**config.mk**
```make
export PLATFORM = asap7
export DESIGN_NAME = ast_rr_arbiter
export DESIGN_NICKNAME = d
export VERILOG_FILES = /design/src/rtl/ast_rr_arbiter.sv
export SDC_FILE = /design/constraint.sdc
export NUM_CORES = 1
export LEC_CHECK = 0
export ABC_AREA = 1
export ABC_CLOCK_PERIOD_IN_PS = 420
export BUFFER_PORTS_ARGS = -buffer_cell BUFx2_ASAP7_75t_R
export CAP_MARGIN = 25
export CORE_AREA = 1 1 14 14.2
export CORNER = WC
export CTS_CLUSTER_DIAMETER = 40
export DETAILED_ROUTE_END_ITERATION = 7
export DIE_AREA = 0 0 15 15.2
export PLACE_DENSITY_LB_ADDON = 0.15
export SLEW_MARGIN = 5
export SYNTH_ARGS = -nofsm -noshare
export SYNTH_HDL_FRONTEND = slang
export SYNTH_SLANG_ARGS = --single-unit
```
**constraint.sdc**
```tcl
# times in ps, capacitances in fF
create_clock -name clk_i -period 420 [get_ports clk_i]
set_clock_uncertainty 20 [all_clocks]
set_input_delay 21 -clock clk_i [delete_from_list [all_inputs] [get_ports clk_i]]
set_output_delay 21 -clock clk_i [all_outputs]
set_load 2 [all_outputs]
```
**src/rtl/ast_rr_arbiter.sv**
```systemverilog
// rtl/ast_rr_arbiter.sv - packet-level round-robin Avalon-ST arbiter feeding one FIFO sink.
// Define AST_ARB_STATS_EN to add per-source completed-packet counters on pkt_cnt_o.
module ast_rr_arbiter #(
    parameter int NUM_SRC             = 4,
    parameter int DATABITS_PER_SYMBOL = 8,
    parameter int SYMBOLS_PER_BEAT    = 4,
    parameter int WIDTH               = SYMBOLS_PER_BEAT * DATABITS_PER_SYMBOL,
    parameter int CH_W                = (NUM_SRC > 1) ? $clog2(NUM_SRC) : 1,
    parameter int CNT_W               = 16
) (
    input  logic                     clk_i,
    input  logic                     rst_i,
    input  logic [NUM_SRC*WIDTH-1:0] snk_data_i,
    input  logic [NUM_SRC-1:0]       snk_valid_i,
    input  logic [NUM_SRC-1:0]       snk_sop_i,
    input  logic [NUM_SRC-1:0]       snk_eop_i,
    output logic [NUM_SRC-1:0]       snk_ready_o,
    output logic [WIDTH-1:0]         src_data_o,
    output logic                     src_valid_o,
    output logic                     src_sop_o,
    output logic                     src_eop_o,
    output logic [CH_W-1:0]          src_channel_o,
    input  logic                     src_ready_i,
    output logic                     busy_o
`ifdef AST_ARB_STATS_EN
    ,
    output logic [NUM_SRC*CNT_W-1:0] pkt_cnt_o
`endif
);

    typedef enum logic {IDLE, LOCK} state_t;

    state_t            state_q, state_d;
    logic [CH_W-1:0]   grant_q, grant_d;
    logic [CH_W-1:0]   last_grant_q, last_grant_d;
    logic [WIDTH-1:0]  data_q, data_d;
    logic              sop_q, sop_d;
    logic              eop_q, eop_d;
    logic              valid_q, valid_d;
    logic [CH_W-1:0]   chan_q, chan_d;
    logic              out_free;
    logic              accept;
    logic [CH_W:0]     pick;

    // Returns {found, index} of the first request strictly after 'last', wrapping.
    function automatic logic [CH_W:0] rr_pick(input logic [NUM_SRC-1:0] req,
                                              input logic [CH_W-1:0]    last);
        logic [CH_W:0]   res;
        logic [CH_W-1:0] cur;
        res = '0;
        cur = last;
        for (int i = 0; i < NUM_SRC; i++) begin
            cur = (cur == CH_W'(NUM_SRC - 1)) ? '0 : cur + 1'b1;
            if (!res[CH_W] && req[cur]) res = {1'b1, cur};
        end
        return res;
    endfunction

    always_comb begin
        state_d      = state_q;
        grant_d      = grant_q;
        last_grant_d = last_grant_q;
        data_d       = data_q;
        sop_d        = sop_q;
        eop_d        = eop_q;
        valid_d      = valid_q;
        chan_d       = chan_q;
        snk_ready_o  = '0;
        accept       = 1'b0;
        out_free     = !valid_q || src_ready_i;
        pick         = rr_pick(snk_valid_i & snk_sop_i, last_grant_q);

        case (state_q)
            IDLE: begin
                if (pick[CH_W]) begin
                    state_d = LOCK;
                    grant_d = pick[CH_W-1:0];
                end
            end
            LOCK: begin
                snk_ready_o[grant_q] = out_free;
                accept = snk_valid_i[grant_q] && out_free;
                if (accept && snk_eop_i[grant_q]) begin
                    state_d      = IDLE;
                    last_grant_d = grant_q;
                end
            end
            default: state_d = IDLE;
        endcase

        // The output register drains in either state; it only loads on an accepted beat.
        if (accept) begin
            data_d  = snk_data_i[int'(grant_q)*WIDTH +: WIDTH];
            sop_d   = snk_sop_i[grant_q];
            eop_d   = snk_eop_i[grant_q];
            chan_d  = grant_q;
            valid_d = 1'b1;
        end else if (out_free) begin
            valid_d = 1'b0;
        end
    end

    always_ff @(posedge clk_i or negedge rst_i) begin
        if (!rst_i) begin
            state_q      <= IDLE;
            grant_q      <= '0;
            last_grant_q <= CH_W'(NUM_SRC - 1);
            data_q       <= '0;
            sop_q        <= 1'b0;
            eop_q        <= 1'b0;
            valid_q      <= 1'b0;
            chan_q       <= '0;
        end else begin
            state_q      <= state_d;
            grant_q      <= grant_d;
            last_grant_q <= last_grant_d;
            data_q       <= data_d;
            sop_q        <= sop_d;
            eop_q        <= eop_d;
            valid_q      <= valid_d;
            chan_q       <= chan_d;
        end
    end

    assign src_data_o    = data_q;
    assign src_valid_o   = valid_q;
    assign src_sop_o     = sop_q;
    assign src_eop_o     = eop_q;
    assign src_channel_o = chan_q;
    assign busy_o        = (state_q == LOCK);

`ifdef AST_ARB_STATS_EN
    logic [CNT_W-1:0] cnt_q [NUM_SRC];
    logic [CNT_W-1:0] cnt_d [NUM_SRC];

    always_comb begin
        cnt_d = cnt_q;
        if (accept && snk_eop_i[grant_q]) cnt_d[grant_q] = cnt_q[grant_q] + 1'b1;
    end

    always_ff @(posedge clk_i or negedge rst_i) begin
        if (!rst_i) begin
            for (int s = 0; s < NUM_SRC; s++) cnt_q[s] <= '0;
        end else begin
            cnt_q <= cnt_d;
        end
    end

    for (genvar s = 0; s < NUM_SRC; s++) begin : g_cnt
        assign pkt_cnt_o[s*CNT_W +: CNT_W] = cnt_q[s];
    end
`endif

endmodule
```
=== Yosys cells after proc, flatten, opt, wreduce, memory -nomap -nowiden ===
Index checks and enable logic that the tools add are counted.

* Flip-flop bits (word level): 42
* Bits of input ports: 143
* Logic and storage cells: 71

* Bitwise gates (word level): 3
* Order comparisons: 6
* Eq/ne operators: 4
* Shifts and indexed selects: 1
* Reduce and logical (&&, ||, !) cells: 14
* Add/sub/neg operators: 4
* Mux-type cells: 31

{| class="wikitable"
|+ Operator list
! cell !! number
|-
| 128-bit by 8-bit indexed part select with 32-bit output || 1
|-
| 2-bit by 3-bit < comparator with 1-bit output (second input constant) || 5
|-
| 1-bit binary-select mux with 2-bit select || 7
|-
| 1-bit two-way mux || 13
|-
| 3-bit two-way mux || 4
|-
| 2-bit by 1-bit adder with 2-bit output (second input constant) || 4
|-
| 4-bit AND || 2
|-
| 2-bit == test (second input constant) || 4
|-
| 2-bit two-way mux || 4
|-
| 1-bit logical AND || 6
|-
| 1-bit logical NOT || 4
|-
| 4-bit two-way mux || 1
|-
| 2-bit AND reduction || 2
|-
| 1-bit demux with 2-bit select || 1
|-
| 2-bit by 1-bit greater-or-equal comparator with 1-bit output (second input constant) || 1
|-
| 1-bit one-hot mux with 2 select lines || 1
|-
| 2-bit nonzero test || 1
|-
| 1-bit logical OR || 1
|-
| 1-bit inverter || 1
|}

=== Depth between registers and ports, before layout ===
Gate-level depths: netlist (run 1).

* Depth after elaboration: 16
* Gate-level depth with buffers: 9
* Depth with buffers taken out: 8

=== Worst setup path after synthesis (run 1) ===
No wires, ideal clock.

* Path type: reg2reg
* Start: register grant_q[0]
* End: register data_q[22], in the netlist src_data_o[22]
* Path buffers: 2
* Slack: -19.7 ps
* Arrival: 385.7 ps
* Cell stages (with the launch flop): 9
* Period minus slack after synthesis: 439.7 ps
* Data required time: 366.0 ps
* Cells stage by stage: DFFASRHQNx1 -> INVx3 -> NOR2x2 -> AO22x2 -> OAI21x1 -> BUFx6f -> BUFx6f -> AND2x2 -> AO21x2

* Word-level cells in the longest chain between the ends: 4
* Elaborated cells between the ends (all ways): 5

{| class="wikitable"
|+ RTL lines
! what !! RTL line !! RTL
|-
| start: declaration || 34 || <nowiki>logic [CH_W-1:0] grant_q, grant_d;</nowiki>
|-
| start signal: assignment || 115 || <nowiki>grant_q <= grant_d;</nowiki>
|-
| branches (longest 4 deep; another with 128-bit by 8-bit indexed part select with 32-bit output) || - ||
|-
| end signal: assignment || 117 || <nowiki>data_q <= data_d;</nowiki>
|-
| end: declaration || 36 || <nowiki>logic [WIDTH-1:0] data_q, data_d;</nowiki>
|}

Parallel ways; which one is timed is not known. The select of a mux whose other input is x is not followed.
A chain may end at the register's enable or synchronous reset.

=== Worst setup path after layout (run 1) ===
* Start: register grant_q[0]
* End: register last_grant_q[1]

* Word-level cells in the longest chain between the ends: 5
* Elaborated cells between the ends (all ways): 7

{| class="wikitable"
|+ RTL lines
! what !! RTL line !! RTL
|-
| 1-bit binary-select mux with 2-bit select || 82 || <nowiki>accept = snk_valid_i[grant_q] && out_free;</nowiki>
|-
| 1-bit two-way mux (not written as such) || 82 ||
|-
| 1-bit logical AND || 82 ||
|-
| 1-bit logical AND * || 83 || <nowiki>if (accept && snk_eop_i[grant_q]) begin</nowiki>
|-
| 2-bit AND reduction (no line) * || - ||
|-
| end signal: assignment || 107 || <nowiki>last_grant_q <= CH_W'(NUM_SRC - 1);</nowiki>
|-
| end signal: assignment || 116 || <nowiki>last_grant_q <= last_grant_d;</nowiki>
|-
| end: declaration || 35 || <nowiki>logic [CH_W-1:0] last_grant_q, last_grant_d;</nowiki>
|}

Every way passes the cells marked *; elsewhere a longest branch is shown, timed or not. The select of a mux whose other input is x is not followed.

==> results.toml, run 1 <==
[pwr]
switching_share = 0.395
pwr-share-clk = 0.063
p_sw_mw = 0.400
p_int_mw = 0.611
peakVddDrop_v = 0.00298
combinationalPowerShare = 0.769
p_seq_frac = 0.168
finalPower_mw = 1.01
p_leak_nw = 883
p_per_area_nw_per_um2 = 12600

[finish]
mostFrequentLayoutCells = "294 x BUFx2, 96 x AO21x1, 57 x AND2x2"
fin_nets = 905
antenna_cells = 0
area_delta_synth_final_pct = 62.2
layout.cells.non_filler = 859
fillers = 942
final_common_cell = "BUFx2"
drive_gt1_frac = 0.575

[synth]
synth_seq_cells = 42
synth_top_area_cell = "DFFASRHQNx1"
yosysUniqueCellTypes = 27
syn_area_um2 = 49.3
yosys-top-cells-area = "DFFASRHQNx1 32%, AO21x1 17%, AND2x2 13%, AO22x1 8.8%, INVx1 3.9%"
ys_warn_count = 1
synthCells = 412
synth_top_area_share = 0.323
syn_area_per_cell_um2 = 0.120
synth_seq_area_share = 0.323

[floorplanning]
core_um2 = 168
num_io_pins = 185
die_w_um = 15
die_h_um = 15.2
die_area_um2 = 228
rows = 48
initial_utilization = 0.293

[critical_path]
timing.rr.end = "last_grant_q[1]"
cp-start-kind = "register"
cp.arrival_ps = 465
ff2ff_path_depth = 9
reg2reg_slack_ps = -10
path_max_fanout = 21
crit_required_ps = 456
crit_path_end = "last_grant_q[1]"
crit_start = "grant_q[0]"
critical_path_class = "reg -> reg"
endpoint_kind = "register"
reg2reg_from = "grant_q[0]"

[global_route]
track_usage = 0.0831
grt_max_degree = 28
grt_pass1_vias = 5313
gr-total-overflow = 0
grt_pass1_wl_mm = 2.45

[route]
via_count = 5091
final_antenna_net_count = 0
drt_pass1_iterations = 3
via_per_inst = 5.93
wirelength_mm = 1.57
post_drt_wl_per_cell_um = 1.83
drt_iter0_drc = 51
drc_errors = 0

[sta]
timing.setup.tns_ps = -19.2
fmax_mhz = 2330
worstMarginPinSlew_ps = 160
setup_ws_ps = -9.73
fin_crit_sh = 1.02
period_minus_slack_ps = 430
rsz0062_at_grt = "true"
setup_viol = 3
slew_viol_final = 0
slew_headroom = 0.501
final_hold_viol_count = 0

[placed_design]
placedCellCount = 751
dp_slack_ps = -11.4
numPortBuffers = 184
place_congestion = 0.551
hpwlAfterDp_mm = 1.22

[cts]
cts_buffer_depth = 2
cts_sinks = 42
h-tree-depth = 2
cts_tree = "done"
clock_latency_ps = 84
cts_root_buffer = "BUFx4"
cts_buffers = 5
clkSlewWorstSetupHoldPaths_ps = 40

[status]
status = "finished, violations left"
violations = "setup timing"

[flow_run]
drv_cap = 0

[min_path]
hold_class = "in -> reg"
per-layer routing:
layer / wire, um / vias up / part of all wire / track usage
M1: - / 2040 / - / -
M2: 560 / 2665 / 0.36 / 0.167
M3: 766 / 270 / 0.49 / 0.172
M4: 122 / 116 / 0.078 / 0.0275
M5: 122 / 0 / 0.078 / 0.0391
M6: 0 / 0 / 0 / 0
M7: 0 / - / 0 / 0
how the worst min path moves through the flow:
stage	slack (ps)	startpoint	depth (start not counted)	end
floorplan	-42	rst_i	0	last_grant_q[0]
global placement	37	rst_i	1	src_valid_o
detailed placement	40	rst_i	1	src_valid_o
CTS	0.7	snk_data_i[89]	4	src_data_o[25]
global route	0.7	snk_data_i[89]	4	src_data_o[25]
finish	3	snk_data_i[89]	4	src_data_o[25]
worst max-delay path, cell delays in order, from the launching register on:
cell	delay, ps
DFFASRHQNx1	101
BUFx3	41
INVx4	16
NOR2x2	17
AO22x2	43
OAI21x1	30
BUFx6f	46
NOR2x2	32
NAND2x1	20
OA21x2	32
cells by family (layout without fill, tap and decap cells):
kind of cell / after synthesis / after routing / synth area share
other: 1 / 42 / 0.000887
buffers and inverters: 76 / 386 / 0.0899
and+or+nand+nor: 115 / 115 / 0.212
xor gates and xnor gates: 2 / 2 / 0.00651
AOI/OAI and AO/OA: 176 / 176 / 0.367
DFF: 42 / 42 / 0.323
per-stage QoR:
stage	hold WS, ps	utilization	area (um^2)
2_1_floorplan	-41.8	-	51.2
3_3_place_gp	37.1	0.410	68.9
3_5_place_dp	40.0	0.410	68.9
4_1_cts	0.663	0.454	76.2
5_1_grt	0.736	0.476	80.0
6_report	3.14	0.476	80.0
sequential cells by signal (all words and copies together), names as in the netlist:
register	count
src_eop_o	1
busy_o	1
src_data_o	32
src_channel_o	2
grant_q	2
src_sop_o	1
last_grant_q	2
src_valid_o	1
power groups by stage:
stage | clock network (mW) | logic [mW] | registers (mW)
finish | 0.0634 | 0.778 | 0.170
global route | 0.0678 | 0.817 | 0.172
CTS | 0.0649 | 0.693 | 0.170
detailed placement | 0 | 0.653 | 0.174
global placement | 0 | 0.649 | 0.174
floorplan | 0 | 0.495 | 0.172
area by class of cell:
type	instances	area (um^2)	share of cell area
Clock buffer	7	0.889	0.0111
Tap cell	96	2.80	0.0350
Clock inverter	1	0.0875	0.00109
Sequential cell	42	15.9	0.199
Multi-Input combinational cell	293	29.9	0.374
Inverter	48	2.26	0.0283
Tie cell	42	1.84	0.0230
Timing Repair Buffer	330	26.2	0.328
synthesized netlist by cell type (all sizes together):
| library cell | number |
|---|---|
| BUF | 28 |
| DFFASRHQN | 42 |
| AOI22 | 2 |
| AO22 | 34 |
| NOR2 | 12 |
| OR3 | 1 |
| NAND2 | 19 |
| TIEHI | 1 |
| AOI21 | 16 |
| OA22 | 1 |
| OA21 | 5 |
| INV | 48 |
| AND3 | 6 |
| XOR2 | 1 |
| OAI21 | 12 |
| AND2 | 73 |
| AO21 | 106 |
| XNOR2 | 1 |
| NAND3 | 4 |
timing repair:
item | 4_1_cts | 5_1_grt
pin swaps | 5 | 15
hold buffers | 76 | 5
cloned | 0 | 4
endpoints found under the hold margin | 49 | 4
endpoints found under the setup margin | 42 | 43
setup buffers | 6 | 11
gates resized for setup | 12 | 52
Note: power is estimated with default switching activity, not from simulation.
==> inputs of run 2 (changes only) <==
ABC_CLOCK_PERIOD_IN_PS = 550   (was 420)
clock period = 550 ps   (was 420 ps; I/O delays follow)
==> run 2 against run 1 <==
Net effect:
- the run ends with hold timing unresolved
- clock-buffer cell count is the same
- combinational power decreased by 42%
- total power down 38%
- largest cell class unchanged
- largest power group unchanged
==> results.toml, run 2 (synthesis results as in run 1) <==
[status]
status = "finished, violations left"
violations = "hold timing"

[route]
drt_iter0_drc = 54
wirelength_mm = 1.44
via_per_inst = 6.12
post_drt_wl_per_cell_um = 1.96
drc_errors = 0
routedLengthm2_um = 522
via_count = 4490
route.m3.wl_um = 659
final_antenna_net_count = 0
route.m4.wl_um = 126
drt_pass1_iterations = 2

[sta]
rsz0062_at_grt = "false"
whs_ps = -1.11
timing.setup.tns_ps = 0
fmax_mhz = 2010
worstMarginPinSlew_ps = 156
period_minus_slack_ps = 498
setup_viol = 0
final_hold_viol_count = 11
slew_viol_final = 0
slew_headroom = 0.512
fin_crit_sh = 0.906

[global_route]
grt_max_degree = 40
gr-total-overflow = 0
grt_pass1_wl_mm = 2.21
track_usage = 0.0762
grt_pass1_vias = 4595

[finish]
fillers = 943
final_util = 0.402
layout.cells.non_filler = 734
drive_gt1_frac = 0.487
largest_reg_flops = 32
regArea_um2 = 15.9
area_delta_synth_final_pct = 37.1
multi_input_area_um2 = 28.9
fin_nets = 780
mostFrequentLayoutCells = "201 x BUFx2, 96 x AO21x1, 73 x AND2x2"
antenna_cells = 0
final_common_cell = "BUFx2"

[critical_path]
crit_path_end = "last_grant_q[1]"
ff2ff_path_depth = 8
endpoint_kind = "register"
path_max_fanout = 23
crit_required_ps = 583
reg2reg_from = "grant_q[0]"
crit_start = "grant_q[0]"
cp.arrival_ps = 531
reg2reg_slack_ps = 52
cp-start-kind = "register"
critical_path_class = "reg -> reg"
timing.rr.end = "last_grant_q[1]"

[cts]
cts_buffer_depth = 2
cts_sinks = 42
cts_resized = 0
clkSlewWorstSetupHoldPaths_ps = 37
h-tree-depth = 2
cts_tree = "done"
cts_buffers = 5
cts_setup_buffers = 0
cts-hold-fix-buffers = 4
clock_latency_ps = 81
cts_root_buffer = "BUFx4"

[floorplanning]
rows = 48
die_w_um = 15
initial_utilization = 0.293
num_io_pins = 185
core_um2 = 168
die_h_um = 15.2
die_area_um2 = 228

[placed_design]
placedCellCount = 720
hpwlAfterDp_mm = 1.14
numPortBuffers = 184
place_congestion = 0.521

[pwr]
p_leak_nw = 662
p_per_area_nw_per_um2 = 9290
peakVddDrop_v = 0.00197
finalPower_mw = 0.628

[min_path]
hold_class = "in -> async"

[flow_run]
drv_cap = 0
[run 2: power breakdown]
| group | internal (mW) | switching [mW] |
|---|---|---|
| clock network | 0.0162 | 0.0225 |
| logic | 0.224 | 0.231 |
| registers | 0.119 | 0.0152 |
| total | 0.359 | 0.269 |
[run 2: how the worst min path moves through the flow]
| stage | start | cells past startpoint | to |
|---|---|---|---|
| 2_1_floorplan | rst_i | 0 | last_grant_q[0] |
| 6_report | rst_i | 3 | src_data_o[18] |
| 3_3_place_gp | rst_i | 1 | busy_o |
| 5_1_grt | snk_data_i[76] | 4 | src_data_o[12] |
| 3_5_place_dp | rst_i | 1 | src_valid_o |
| 4_1_cts | rst_i | 3 | src_data_o[17] |
[run 2: final cells by class]
type | count | area share
well taps | 96 | 0.0414
tie cells | 42 | 0.0272
inverters | 48 | 0.0322
multi-input cells | 293 | 0.428
repair buffers | 205 | 0.225
clock buffers | 7 | 0.00971
flip-flops and latches | 42 | 0.236
clock inverters | 1 | 0.00108
[run 2: routing by layer]
metal,vias to the layer above,GRT usage,share of wire
M1,1790,-,-
M2,2310,0.158,0.36
M3,279,0.151,0.46
M4,111,0.0254,0.088
M5,0,0.0386,0.088
M6,0,0,0
M7,-,0,0
[run 2: metrics by stage]
stage               setup WS [ps]  cell area, um^2
floorplan                     110             51.1
global placement             59.4             66.4
detailed placement           50.0             66.4
CTS                          44.4             67.4
global route                 26.1             67.6
finish                       51.8             67.6
[run 2: worst max-delay path: stages (launching register included)]
cell and delay [ps]:
DFFASRHQNx1 115, INVx3 46, NOR2x2 45, AO22x2 56, OAI21x1 23, BUFx3 63, NOR2x2 41, NAND2x1 24
OA21x2 34
==> inputs of run 3 (changes only) <==
CORE_AREA = 1 1 11.6 11.8   (was 1 1 14 14.2)
DIE_AREA = 0 0 12.6 12.8   (was 0 0 15 15.2)
SLEW_MARGIN = not set   (was 5)
==> run 3 against run 2 <==
Net effect:
- the flow now finishes without violations
- wire length is 0.35% higher
- critical path type is now reg -> out
- first-iteration DRC count grew 52%
- global-route usage grew 2.9 points
- via count increased by 11%
- largest power group unchanged
- sequential cell count unchanged
- combinational power grew 9.2%
- cell count rose by 7.9%
- sequential power hardly changed
==> results.toml, run 3 (synthesis results as in run 1) <==
[critical_path]
critical-path-top-delay-family = "buffers and inverters"
path_max_fanout = 35
reg2reg_from = "grant_q[0]"
critical_path_class = "reg -> out"
crit_required_ps = 502
ff2ff_path_depth = 8
max_stage_delay_ps = 122
timing.rr.end = "last_grant_q[1]"
reg2reg_slack_ps = 46
endpoint_kind = "output port"
cp_common_cell = "BUFx2"
critPathSlowestCell = "DFFASRHQNx1"
cp.depth = 5
path_cells = "INVx3, NOR2x2, BUFx2, AND2x2, BUFx2"
path_buf_inv = 3
cp.arrival_ps = 465
cp-start-kind = "register"

[finish]
antenna_cells = 0
area_delta_synth_final_pct = 46.9
layout.cells.non_filler = 792
drive_gt1_frac = 0.542
fin_nets = 856
final_common_cell = "BUFx2"
mostFrequentLayoutCells = "284 x BUFx2, 96 x AO21x1, 73 x AND2x2"
largest_reg_flops = 32

[sta]
timing.setup.tns_ps = 0
fmax_mhz = 1950
setup_viol = 0
whs_ps = 1.53
period_minus_slack_ps = 512
slew_headroom = 0.438
setup_ws_ps = 37.6
final_hold_viol_count = 0
fin_crit_sh = 0.932
slew_viol_final = 0
worstMarginPinSlew_ps = 180
rsz0062_at_grt = "false"

[pwr]
p_per_area_nw_per_um2 = 9260
peakVddDrop_v = 0.00363
p_leak_nw = 736
finalPower_mw = 0.671

[global_route]
grt_max_degree = 36
grt_pass1_wl_mm = 2.23
track_usage = 0.105
gr-total-overflow = 0
grt_pass1_vias = 4799

[floorplanning]
initial_utilization = 0.445
die_h_um = 12.8
rows = 39
die_w_um = 12.6
die_area_um2 = 161
core_um2 = 111
num_io_pins = 185

[route]
via_per_inst = 6.31
drt_pass1_iterations = 4
wirelength_mm = 1.44
drc_errors = 0
drt_iter0_drc = 82
route.m3.wl_um = 705
final_antenna_net_count = 0
routedLengthm2_um = 490
post_drt_wl_per_cell_um = 1.82
route.m4.wl_um = 125
via_count = 5000

[cts]
cts_buffer_depth = 2
cts_tree = "done"
cts_sinks = 42
clock_latency_ps = 81
cts_root_buffer = "BUFx2"
clkSlewWorstSetupHoldPaths_ps = 60
h-tree-depth = 2
cts_buffers = 5
cts_resized = 0

[placed_design]
dp_slack_ps = 29.7
place_congestion = 0.523
hpwlAfterDp_mm = 1.09
placedCellCount = 699
numPortBuffers = 184

[status]
status = "complete, no violations"

[flow_run]
drv_cap = 0

[min_path]
hold_class = "in -> async"
-- run 3: layout make-up --
type / instances / area, um^2
fill: 675 / 38.4
multi-input combinational: 293 / 28.9
timing repair buffer: 281 / 20.6
sequential: 42 / 15.9
tap: 78 / 2.27
inverter: 48 / 2.17
tie: 42 / 1.84
clock buffer: 7 / 0.642
clock inverter: 1 / 0.102
-- run 3: worst max path at each step --
stage	from	end	slack, ps
floorplan	grant_q[0]	src_data_o[22]	110
global placement	grant_q[0]	last_grant_q[0]	42
detailed placement	grant_q[0]	last_grant_q[0]	30
CTS	grant_q[0]	snk_ready_o[2]	17
global route	grant_q[0]	snk_ready_o[2]	22
finish	grant_q[0]	snk_ready_o[2]	38
-- run 3: per-layer routing --
layer,part of all wire,vias up,track usage
M1,-,1942,-
M2,0.34,2568,0.221
M4,0.087,138,0.0216
M5,0.083,0,0.0459
M7,0,-,0
M3,0.49,352,0.224
M6,0,0,0
-- run 3: per-stage QoR --
step | instance area [um^2] | util
finish | 72.4 | 0.653
floorplan | 51.1 | -
CTS | 70.2 | 0.633
global route | 72.4 | 0.653
detailed placement | 65.5 | 0.591
global placement | 65.5 | 0.591
-- run 3: where the power goes --
group          switching [mW]  leakage [nW]  total (mW)  internal, mW
Combinational           0.242           628       0.497         0.254
Sequential             0.0158          96.5       0.134         0.118
Clock                  0.0241          11.7      0.0398        0.0157
Total                   0.282           736       0.671         0.388
-- run 3: worst register-to-register path: stages (launching register included) --
cell and delay [ps]:
DFFASRHQNx1 122, INVx3 50, NOR2x2 25, BUFx2 89, NAND2x1 38, AND3x1 54
NOR2x2 32, NAND2x1 20, OA21x2 35
-- run 3: what timing repair did --
action,CTS,global route
hold buffers,54,30
setup endpoints to repair,0,1
setup buffers,0,1
endpoints found under the hold margin,49,16
